**src/rtl/ps2key_digit_rx.sv**
```systemverilog
// PS/2 keyboard receiver: synchronises and filters the pins, frames 11-bit packets,
// checks start/odd-parity/stop, and decodes digit make codes behind E0/F0 prefix tracking.
module ps2key_digit_rx #(
  parameter int FILTER_LEN  = 4,
  parameter int TIMEOUT_CYC = 50000,
  parameter bit KEYPAD_EN   = 1'b1
) (
  input  logic       clk,
  input  logic       reset_n,
  input  logic       ps2_clk,
  input  logic       ps2_data,
  output logic       byte_valid,
  output logic [7:0] rx_byte,
  output logic       key_valid,
  output logic [3:0] key_digit,
  output logic       frame_err
);

  localparam int FW = $clog2(FILTER_LEN);
  localparam int TW = $clog2(TIMEOUT_CYC + 1);

  typedef enum logic [1:0] {
    S_IDLE,
    S_DATA,
    S_PARITY,
    S_STOP
  } state_t;

  logic          clk_s1_q, clk_s1_d, clk_s2_q, clk_s2_d;
  logic          dat_s1_q, dat_s1_d, dat_s2_q, dat_s2_d;
  logic          filt_q, filt_d;
  logic [FW-1:0] fcnt_q, fcnt_d;
  logic          fall;
  state_t        state_q, state_d;
  logic [2:0]    bit_cnt_q, bit_cnt_d;
  logic [7:0]    shift_q, shift_d;
  logic          par_q, par_d;
  logic [TW-1:0] to_cnt_q, to_cnt_d;
  logic          byte_valid_q, byte_valid_d;
  logic [7:0]    rx_byte_q, rx_byte_d;
  logic          frame_err_q, frame_err_d;
  logic          brk_q, brk_d;
  logic          ext_q, ext_d;
  logic          key_valid_q, key_valid_d;
  logic [3:0]    key_digit_q, key_digit_d;
  logic [4:0]    dec;

  // Returns {hit, digit} for a scan byte; keypad codes only count when enabled.
  function automatic logic [4:0] digit_of(input logic [7:0] code);
    logic [4:0] r;
    r = 5'h0;
    case (code)
      8'h16: r = {1'b1, 4'd1};
      8'h1E: r = {1'b1, 4'd2};
      8'h26: r = {1'b1, 4'd3};
      8'h25: r = {1'b1, 4'd4};
      8'h2E: r = {1'b1, 4'd5};
      8'h36: r = {1'b1, 4'd6};
      8'h3D: r = {1'b1, 4'd7};
      8'h3E: r = {1'b1, 4'd8};
      8'h46: r = {1'b1, 4'd9};
      8'h45: r = {1'b1, 4'd0};
      8'h69: r = {KEYPAD_EN, 4'd1};
      8'h72: r = {KEYPAD_EN, 4'd2};
      8'h7A: r = {KEYPAD_EN, 4'd3};
      8'h6B: r = {KEYPAD_EN, 4'd4};
      8'h73: r = {KEYPAD_EN, 4'd5};
      8'h74: r = {KEYPAD_EN, 4'd6};
      8'h6C: r = {KEYPAD_EN, 4'd7};
      8'h75: r = {KEYPAD_EN, 4'd8};
      8'h7D: r = {KEYPAD_EN, 4'd9};
      8'h70: r = {KEYPAD_EN, 4'd0};
      default: r = 5'h0;
    endcase
    return r;
  endfunction

  always_comb begin
    clk_s1_d = ps2_clk;
    clk_s2_d = clk_s1_q;
    dat_s1_d = ps2_data;
    dat_s2_d = dat_s1_q;
  end

  // The filtered clock flips only after FILTER_LEN consecutive disagreeing samples.
  always_comb begin
    filt_d = filt_q;
    fcnt_d = '0;
    if (clk_s2_q != filt_q) begin
      if (fcnt_q == FW'(FILTER_LEN - 1)) begin
        filt_d = clk_s2_q;
      end else begin
        fcnt_d = fcnt_q + 1'b1;
      end
    end
    fall = filt_q & ~filt_d;
  end

  always_comb begin
    state_d      = state_q;
    bit_cnt_d    = bit_cnt_q;
    shift_d      = shift_q;
    par_d        = par_q;
    rx_byte_d    = rx_byte_q;
    byte_valid_d = 1'b0;
    frame_err_d  = 1'b0;

    if (state_q == S_IDLE || fall) begin
      to_cnt_d = '0;
    end else begin
      to_cnt_d = to_cnt_q + 1'b1;
    end

    if (fall) begin
      case (state_q)
        S_IDLE: begin
          if (!dat_s2_q) begin
            state_d   = S_DATA;
            bit_cnt_d = 3'd0;
          end
        end
        S_DATA: begin
          shift_d   = {dat_s2_q, shift_q[7:1]};
          bit_cnt_d = bit_cnt_q + 1'b1;
          if (bit_cnt_q == 3'd7) begin
            state_d = S_PARITY;
          end
        end
        S_PARITY: begin
          par_d   = dat_s2_q;
          state_d = S_STOP;
        end
        S_STOP: begin
          state_d = S_IDLE;
          if (dat_s2_q && ((^shift_q) ^ par_q)) begin
            rx_byte_d    = shift_q;
            byte_valid_d = 1'b1;
          end else begin
            frame_err_d = 1'b1;
          end
        end
        default: state_d = S_IDLE;
      endcase
    end else if (state_q != S_IDLE && to_cnt_q == TW'(TIMEOUT_CYC - 1)) begin
      state_d     = S_IDLE;
      frame_err_d = 1'b1;
      to_cnt_d    = '0;
    end
  end

  // Prefix tracking runs one cycle behind the frame result so key_valid trails byte_valid.
  always_comb begin
    brk_d       = brk_q;
    ext_d       = ext_q;
    key_valid_d = 1'b0;
    key_digit_d = key_digit_q;
    dec         = digit_of(rx_byte_q);
    if (frame_err_q) begin
      brk_d = 1'b0;
      ext_d = 1'b0;
    end else if (byte_valid_q) begin
      if (rx_byte_q == 8'hF0) begin
        brk_d = 1'b1;
      end else if (rx_byte_q == 8'hE0) begin
        ext_d = 1'b1;
      end else begin
        brk_d = 1'b0;
        ext_d = 1'b0;
        if (!brk_q && !ext_q && dec[4]) begin
          key_valid_d = 1'b1;
          key_digit_d = dec[3:0];
        end
      end
    end
  end

  always_ff @(posedge clk) begin
    if (!reset_n) begin
      clk_s1_q     <= 1'b1;
      clk_s2_q     <= 1'b1;
      dat_s1_q     <= 1'b1;
      dat_s2_q     <= 1'b1;
      filt_q       <= 1'b1;
      fcnt_q       <= '0;
      state_q      <= S_IDLE;
      bit_cnt_q    <= 3'd0;
      shift_q      <= 8'h00;
      par_q        <= 1'b0;
      to_cnt_q     <= '0;
      byte_valid_q <= 1'b0;
      rx_byte_q    <= 8'h00;
      frame_err_q  <= 1'b0;
      brk_q        <= 1'b0;
      ext_q        <= 1'b0;
      key_valid_q  <= 1'b0;
      key_digit_q  <= 4'hF;
    end else begin
      clk_s1_q     <= clk_s1_d;
      clk_s2_q     <= clk_s2_d;
      dat_s1_q     <= dat_s1_d;
      dat_s2_q     <= dat_s2_d;
      filt_q       <= filt_d;
      fcnt_q       <= fcnt_d;
      state_q      <= state_d;
      bit_cnt_q    <= bit_cnt_d;
      shift_q      <= shift_d;
      par_q        <= par_d;
      to_cnt_q     <= to_cnt_d;
      byte_valid_q <= byte_valid_d;
      rx_byte_q    <= rx_byte_d;
      frame_err_q  <= frame_err_d;
      brk_q        <= brk_d;
      ext_q        <= ext_d;
      key_valid_q  <= key_valid_d;
      key_digit_q  <= key_digit_d;
    end
  end

  assign byte_valid = byte_valid_q;
  assign rx_byte    = rx_byte_q;
  assign frame_err  = frame_err_q;
  assign key_valid  = key_valid_q;
  assign key_digit  = key_digit_q;

endmodule

```
**config.mk**
```make
export PLATFORM = asap7
export DESIGN_NAME = ps2key_digit_rx
export DESIGN_NICKNAME = d
export VERILOG_FILES = /design/src/rtl/ps2key_digit_rx.sv
export SDC_FILE = /design/constraint.sdc
export NUM_CORES = 1
export LEC_CHECK = 0
export BUFFER_PORTS_ARGS = -buffer_cell BUFx4_ASAP7_75t_R
export CORE_ASPECT_RATIO = 1.1
export CORE_MARGIN = 1
export CORE_UTILIZATION = 60
export CORNER = WC
export DETAILED_ROUTE_END_ITERATION = 16
export PLACE_DENSITY = 0.81
export SYNTH_ARGS = -nofsm -noshare
export SYNTH_HDL_FRONTEND = slang
export SYNTH_SLANG_ARGS = --single-unit
```
**constraint.sdc**
```tcl
# times in ps, capacitances in fF
create_clock -name clk -period 775 [get_ports clk]
set_clock_uncertainty 20 [all_clocks]
set_input_delay 155 -clock clk [delete_from_list [all_inputs] [get_ports clk]]
set_output_delay 155 -clock clk [all_outputs]
set_load 0.5 [all_outputs]
```
==> results of run 1 <==
## synthesized netlist by cell type, drive strengths merged
master | instances | area, um^2
AND4 | 9 | 0.9185
XOR2 | 6 | 0.9623
OA31 | 1 | 0.2187
INV | 34 | 1.487
AO21 | 5 | 0.4374
OR4 | 6 | 0.6124
AO33 | 1 | 0.1458
AND3 | 29 | 2.537
AOI21 | 1 | 0.1166
OAI21 | 5 | 0.5832
AO221 | 2 | 0.2916
OA211 | 23 | 2.683
AOI211 | 2 | 0.3499
OA21 | 10 | 1.021
AO22 | 1 | 0.1312
OR2 | 7 | 0.6124
OR5 | 1 | 0.1166
DFFHQN | 54 | 15.75
AND2 | 14 | 1.225
AND5 | 5 | 0.7582
XNOR2 | 9 | 1.458
OR3 | 17 | 1.487
NAND2 | 31 | 2.712
AO32 | 4 | 0.4666
NOR3 | 1 | 0.1604
BUF | 30 | 2.187
NOR2 | 8 | 0.6998
## sequential cells by signal, summed over array words and instances (netlist names), 2 cells and up
signal     count
shift_q        8
fcnt_q         2
key_digit      4
to_cnt_q      16
bit_cnt_q      3
rx_byte        8
state_q        2
## cells by family after synthesis
| logic type | after synthesis |
|---|---|
| AOI/OAI and AO/OA | 55 |
| DFF | 54 |
| and+or+nand+nor | 128 |
| buffers and inverters | 64 |
| xor gates and xnor gates | 15 |
## layout make-up
cell class | instances | area (um^2)
sequential | 54 | 15.75
clock inverter | 1 | 0.1166
multi-input combinational | 198 | 20.70
inverter | 34 | 1.487
fill | 348 | 22.37
timing repair buffer | 18 | 1.837
tap | 62 | 1.808
clock buffer | 6 | 0.5686
## per-stage QoR
| step | cell area (um^2) | setup slack (ps) | std cells | hold WS [ps] |
|---|---|---|---|---|
| 3_5_place_dp | 41.58 | 191.2 | 366 | 48.24 |
| 3_3_place_gp | 41.58 | 201.5 | 366 | 48.16 |
| 6_report | 42.27 | 184.7 | 373 | 45.51 |
| 4_1_cts | 42.27 | 184.4 | 373 | 46.17 |
| 5_1_grt | 42.27 | 168.3 | 373 | 47.34 |
| 2_1_floorplan | 40.12 | 211.4 | 316 | 47.36 |
## power breakdown
part	leakage [uW]	internal, uW	switching, uW
Sequential	0.143	64.7	0.162
Combinational	0.430	0.765	1.07
Clock	0.0111	10.3	19.7
Total	0.583	75.8	20.9
## metal layers
metal / GRT usage [%] / vias to the layer above
M1: - / 1062
M2: 15.72 / 1368
M5: 1.812 / 0
M3: 13.87 / 134
M6: 0 / 0
M7: 0 / -
M4: 2.019 / 18
## worst min path at each step
stage	start	end	slack, ps	cells after the start
floorplan	clk_s1_q	clk_s2_q	47	1
finish	dat_s1_q	dat_s2_q	46	1
CTS	clk_s1_q	clk_s2_q	46	1
global route	dat_s1_q	dat_s2_q	47	1
global placement	clk_s1_q	clk_s2_q	48	1
detailed placement	clk_s1_q	clk_s2_q	48	1
==> metrics.cfg, run 1 <==
[status]
status=finished, final reports clean

[worst_setup_path]
crit_fanout=6
crit_family=simple AND/OR/NAND/NOR gates
crit_buf_inv=0
endpoint=to_cnt_q[15]
timing.critical_path.from=to_cnt_q[0]
reg2reg_from=to_cnt_q[0]
crit_type=reg2reg
worstPathArrival_ps=646
cp-end-kind=flip-flop
r2r_setup_slack_ps=185
path_cells=OR4x1, OR4x1, OR5x1, OR3x1, OR3x1, XNOR2x1, AND2x2
cp_slowest_stage_delay_ps=118
cp_num_cells=7
worstReg2RegEnd=to_cnt_q[15]
crit_path_start_kind=flip-flop
crit_required_ps=831
reg2regPathDepth=7
critical-path-slowest-cell=DFFHQNx1

[clock_tree]
cts_tree=built
ctsHtreeMaxLevel=2
postCtsSetupBuffers=0
cts.sinks=54
postCtsHoldBufs=0
cts_resized=0
cts_buffers=5
cts_root_buf=BUFx2
cts.path.max_buffers=2
clock_latency_ps=88
clk_pin_slew_worst_paths_ps=74

[synth]
yosysUniqueCellTypes=29
avgSynthCellArea_um2=0.1270
synth_area_um2=40.12
ys_seq_elements=54
synth_comb_area_leader=simple AND/OR/NAND/NOR gates
syn_inst=316
syn_nets=320
ys_warn_count=1
synthSimpleGateAreaFrac_pct=29.51
synth-xor-area-share_pct=6.032
synth-compound-area-share_pct=16.06
yosysSeqAreaShare_pct=39.24
synthAdderAreaFrac_pct=0

[drt]
wl_per_cell_um=1.534
via_count=2582
drtAntennaViolNets=0
routed_via_density=6.922
routed-wl-m4_um=42
drc=0
drt-initial-drc-count=25
dr.max_layer_used=M5
dr.pass1.iters=4
wl_m2_um=233
wl_um=572
wl_m3_um=284

[timing]
fmax_mhz=1694
tightest_slew_ps=214.3
grt_setup_unrepaired=false
fin_crit_sh_pct=76.17
tns_ps=0
fin_crit_ps=590.3
setup_viol=0
relSlewSlack_pct=33.04
final_max_slew_viol_count=0
hold_viol=0

[power]
irDropWorstVdd_mv=0.7895
p_leak_uw=0.5834
powerDensity_nw_per_um2=2303
p_total_uw=97.36

[global_routing]
grt_use_total_pct=6.904
grt_pass1_wl_um=961
grt-ovfl-total=0
grt_pass1_vias=2293
grt_max_degree=31

[final_layout]
final_cell_mix=DFFHQNx1 (54), INVx1 (34), NAND2x1 (31)
drive_gt1_share_pct=30.87
finalNetCount=315
post-route-util_pct=65.40
synthToLayoutAreaGrowth_pct=5.342
antenna_cells=0
final_common_cell=DFFHQNx1

[floorplan]
num_io_pins=19
dieArea_um2=103.6
core-area_um2=64.63
rows=31
die_y_um=10.58
initial_core_util_pct=62.08
die_w_um=9.797

[min_path]
hold_class=reg2reg

[placement]
port_buffers=18
post-dp-hpwl_um=430.6
gp_congestion=0.6025

[run]
maxCapViolations=0

Note: power is estimated with default switching activity, not from simulation.
==> run 2, diff against run 1 <==
Settings changed: CORE_UTILIZATION 60 to 55, PLACE_DENSITY 0.81 to 0.78.
Clock period 775 ps to 500 ps, I/O delays scaled along.
==> run 2 against run 1 <==
The run now ends with negative setup slack unresolved. Sequential share of layout area shrank 1.9 points. Worst hold slack worse by 22 ps. Cell area grew 5.4%. Global-route usage up 0.33 points. Sequential power is 55% higher. Largest power group unchanged. Highest routed layer unchanged.
==> metrics.cfg, run 2 (same netlist as run 1, synthesis figures left out) <==
[drt]
wl_m3_um=307
routed_via_density=6.671
drtAntennaViolNets=0
routed-wl-m4_um=53
wl_um=621
wl_m2_um=248
dr.pass1.iters=4
drc=0
via_count=2695
wl_per_cell_um=1.537
drt-initial-drc-count=67

[clock_tree]
cts_root_buf=BUFx2
clk_pin_slew_worst_paths_ps=77
postCtsHoldBufs=0
cts.path.max_buffers=2
ctsHtreeMaxLevel=2
cts.sinks=54
cts_buffers=5
cts_tree=built
clock_latency_ps=89

[final_layout]
top_register=to_cnt_q
largest_reg_flops=16
final_cell_mix=DFFHQNx1 (54), INVx1 (33), BUFx2 (32)
antenna_cells=0
finalNetCount=344
multi_input_area_um2=21.00
final_cells=404
post-route-util_pct=63.65
seq_area_um2=15.75
fill_cells=361
stdcell_area_um2=44.54
final_common_cell=DFFHQNx1
synthToLayoutAreaGrowth_pct=11.01
drive_gt1_share_pct=37.06

[min_path]
hold_class=in2reg

[floorplan]
core-area_um2=69.98
die_w_um=10.14
num_io_pins=19
dieArea_um2=111.1
initial_core_util_pct=57.33
die_y_um=10.96
rows=32

[timing]
grt_setup_unrepaired=true
hold_viol=0
tns_ps=-9.683
fin_crit_sh_pct=101.7
fmax_mhz=1966
fin_crit_ps=508.6
worst_slack_ps=-8.618
tightest_slew_ps=215.1
setup_viol=2
relSlewSlack_pct=32.79
final_max_slew_viol_count=0

[worst_setup_path]
crit_path_start_kind=flip-flop
crit_family=simple AND/OR/NAND/NOR gates
cp-end-kind=flip-flop
path_cells=OR4x1, OR4x1, OR5x1, OR3x1, OR3x1, XNOR2x1, AND2x2
crit_type=reg2reg
crit_required_ps=549
cp_slowest_stage_delay_ps=98
critical-path-slowest-cell=DFFHQNx1
worstPathArrival_ps=558
crit_buf_inv=0
crit_fanout=4

[power]
powerDensity_nw_per_um2=3262
p_leak_uw=0.6298
irDropWorstVdd_mv=0.9306
p_total_uw=145.3

[placement]
port_buffers=18
gp_congestion=0.5906
placedCellCount=389
place_area_um2=43.17
post-dp-hpwl_um=457.9

[status]
status=finished, violations left
violations=negative setup slack

[global_routing]
grt_use_total_pct=7.233
grt_pass1_vias=2494
grt_pass1_wl_um=1071
grt_max_degree=31
grt-ovfl-total=0

[run]
maxCapViolations=0

## run 2: cell types whose count changed in the layout (fill, tap and decap cells not counted), sizes merged
cell / before / now
AND5: 5 / 6
BUF: 24 / 51
INV: 35 / 36
## run 2: path summary, 6_finish.rpt
kind	startpoint	end	slack, ps	depth (start not counted)
worst max-delay path	to_cnt_q[2]	to_cnt_q[15]	-9	7
worst min-delay path	ps2_clk	clk_s1_q	23	2
worst max register to register	to_cnt_q[2]	to_cnt_q[15]	-9	7
worst min register to register	dat_s1_q	dat_s2_q	34	1
## run 2: area by class of cell
class / instances / share of cell area, %
multi-input combinational: 199 / 47.14
sequential: 54 / 35.35
timing repair buffer: 46 / 8.740
tap: 64 / 4.190
inverter: 34 / 3.372
clock buffer: 5 / 0.8183
clock inverter: 2 / 0.3928
## run 2: power breakdown
| group | total [uW] | leakage [uW] | internal, uW | switching, uW |
|---|---|---|---|---|
| Clock | 41.2 | 0.00754 | 10.0 | 31.2 |
| Sequential | 101 | 0.143 | 100 | 0.251 |
| Combinational | 3.35 | 0.480 | 1.19 | 1.69 |
| Total | 145 | 0.630 | 112 | 33.1 |
## run 2: per-stage QoR
stage	worst slack [ps]	hold WS (ps)
final	-8.618	23.32
after global routing	-16.12	14.60
after CTS	-3.816	23.03
after detailed placement	7.230	47.75
after global placement	10.72	47.54
after floorplan	-49.72	47.36
## run 2: worst register-to-register path: cells and delay by family (launching register included)
kind             cells  stage delay (ps)
XOR/XNOR             1               21
flip-flops           1               98
AND/OR/NAND/NOR      6              350
## run 2: per-layer routing
metal / vias up / track usage [%] / part of all wire [%]
M4: 15 / 1.873 / 8.5
M3: 125 / 14.22 / 49
M7: - / 0 / 0
M6: 0 / 0 / 0
M1: 1124 / - / -
M2: 1431 / 17.18 / 40
M5: 0 / 1.914 / 1.8
## run 2: repair_timing
action                     4_1_cts  5_1_grt
pin swaps                        0        4
setup buffers                    1        6
cloned                           1        0
setup endpoints to repair       10        5
resized for setup                1        2
==> run 3, diff against run 2 <==
Settings changed: ABC_AREA from default to 1, CORE_UTILIZATION 55 to 56, PLACE_DENSITY 0.78 to 0.79, REMOVE_ABC_BUFFERS from default to 1.
==> run 3 against run 2 <==
The run now ends clean. First-iteration DRC count fell by 4.5%. Critical path type unchanged. Clock power rose by 10%. Setup slack improved by 28 ps. Critical path depth rose by 3. Largest power group unchanged. Combinational power rose by 19%. Sequential power barely moved. Clock-buffer cell count did not move. Cell area rose by 20%. Largest cell class unchanged.
==> metrics.cfg, run 3 <==
[status]
status=finished, final reports clean

[power]
p_leak_uw=0.7135
pwr-share-comb_pct=2.6
powerDensity_nw_per_um2=2810
swShare_pct=24.16
seqPwrFrac_pct=67.1
netSwitchingPower_uw=36.35
irDropWorstVdd_mv=1.363
internal_power_uw=113.4
clkPwrFrac_pct=30.3

[clock_tree]
ctsHtreeMaxLevel=2
clk_pin_slew_worst_paths_ps=81
cts.path.max_buffers=2
cts.sinks=54
clock_latency_ps=91
cts_root_buf=BUFx2
cts_tree=built
cts_buffers=5

[final_layout]
largest_reg_flops=16
top_register=to_cnt_q
synthToLayoutAreaGrowth_pct=6.654
fill_cells=498
finalNetCount=430
final_cell_mix=INVx1 (56), NAND2x1 (56), NOR2x1 (50), DFFHQNx1 (50), AOI21x1 (21)
antenna_cells=0
stdcell_area_um2=53.52
drive_gt1_share_pct=27.63

[synth]
yosys-top-cells-area=DFFHQNx1 (31%), NAND2x1 (9.8%), NOR2x1 (8.7%), AOI21x1 (4.9%), INVx1 (4.9%)
async_flop_share_pct=0
syn_inst=415
synth_top_cell_by_area=DFFHQNx1
yosysUniqueCellTypes=34
ys_warn_count=1
avgSynthCellArea_um2=0.1209
synth_area_um2=50.18
yosysSeqAreaShare_pct=31.38
netlist.area_leader.share_pct=31.38
synth_common_cells=INVx1 (56), NAND2x1 (56), DFFHQNx1 (54)
ys_seq_elements=54
ys.flop_type=DFFHQNx1

[timing]
setup_viol=0
grt_setup_unrepaired=false
relSlewSlack_pct=50.61
final_max_slew_viol_count=0
fmax_mhz=2079
fin_crit_ps=481.1
tightest_slew_ps=158.0
hold_viol=0
tns_ps=0
fin_crit_sh_pct=96.22

[run]
maxCapViolations=0

[floorplan]
die_y_um=11.93
initial_core_util_pct=57.60
rows=36
core-area_um2=87.13
num_io_pins=19
dieArea_um2=131.5
die_w_um=11.03

[placement]
gp_congestion=0.5620
port_buffers=18
post-dp-hpwl_um=569.3
place_area_um2=52.52

[global_routing]
grt_max_degree=22
grt-ovfl-total=0
grt_pass1_vias=2969
grt_use_total_pct=6.877
grt_pass1_wl_um=1205

[min_path]
hold_class=in2reg

[drt]
drtAntennaViolNets=0
routed_via_density=6.054
drt-initial-drc-count=64
drc=0
wl_um=691
wl_per_cell_um=1.385
dr.pass1.iters=2
via_count=3021

[worst_setup_path]
crit_required_ps=550
crit_path_start_kind=flip-flop
crit_type=reg2reg
cp-end-kind=flip-flop
crit_fanout=4
worstPathArrival_ps=531

run 3: worst paths after layout:
path / startpoint / end / slack, ps / cells past startpoint
setup reg to reg: rx_byte[6] / key_digit[3] / 19 / 10
setup / recovery: rx_byte[6] / key_digit[3] / 19 / 10
hold / removal: reset_n / dat_s2_q / 21 / 2
hold reg to reg: dat_s1_q / dat_s2_q / 46 / 1
run 3: cells by family (layout without fill, tap and decap cells):
family | Yosys count | in the layout | synth area share, %
AOI/OAI and AO/OA | 72 | 72 | 16.47
buffers and inverters | 91 | 103 | 11.21
DFF | 54 | 54 | 31.38
and+or+nand+nor | 187 | 187 | 37.42
xor gates and xnor gates | 11 | 11 | 3.515
run 3: metrics by stage:
step	util (%)	total power, uW	std cells	setup WS (ps)	hold WS (ps)
floorplan	-	107.4	391	21.92	46.77
global placement	60.27	108.9	490	26.00	47.77
detailed placement	60.27	109.0	490	22.36	48.43
CTS	61.26	151.7	498	6.918	15.63
global route	61.43	154.3	499	4.952	10.52
finish	61.43	150.4	499	18.91	20.78
run 3: cell type report:
cell class / instances / area (um^2) / area share, %
flip-flops and latches: 54 / 15.80 / 29.53
clock buffers: 5 / 0.3645 / 0.6810
well taps: 72 / 2.100 / 3.923
repair buffers: 28 / 2.683 / 5.012
multi-input cells: 270 / 28.81 / 53.83
clock inverters: 3 / 0.4957 / 0.9262
inverters: 67 / 3.266 / 6.102
run 3: power by group through the flow:
stage | combinational, uW | sequential, uW | clock, uW
2_1_floorplan | 2.44 | 105 | 0
3_3_place_gp | 3.98 | 105 | 0
3_5_place_dp | 4.02 | 105 | 0
4_1_cts | 4.03 | 101 | 46.8
5_1_grt | 4.16 | 101 | 49.0
6_report | 3.99 | 101 | 45.5
run 3: timing repair:
item,in CTS,in global routing
resized for setup,0,5
hold buffers,0,0
setup buffers,0,1
setup endpoints to repair,0,3
run 3: metal layers:
layer / wire [um] / global-route usage (%)
M5: 16 / 1.811
M6: 0 / 0
M4: 25 / 1.550
M7: 0 / 0
M3: 366 / 15.26
M2: 283 / 14.57
run 3: critical path, cell delays in order, from the launching register on:
cell and delay [ps]:
DFFHQNx1 111, BUFx2 45, NOR2x1 43, NAND2x1 38, OAI21x1 39, NOR2x2 30
NAND2x2 27, INVx1 19, AOI21x1 34, OAI21x1 31, NAND2x2 22
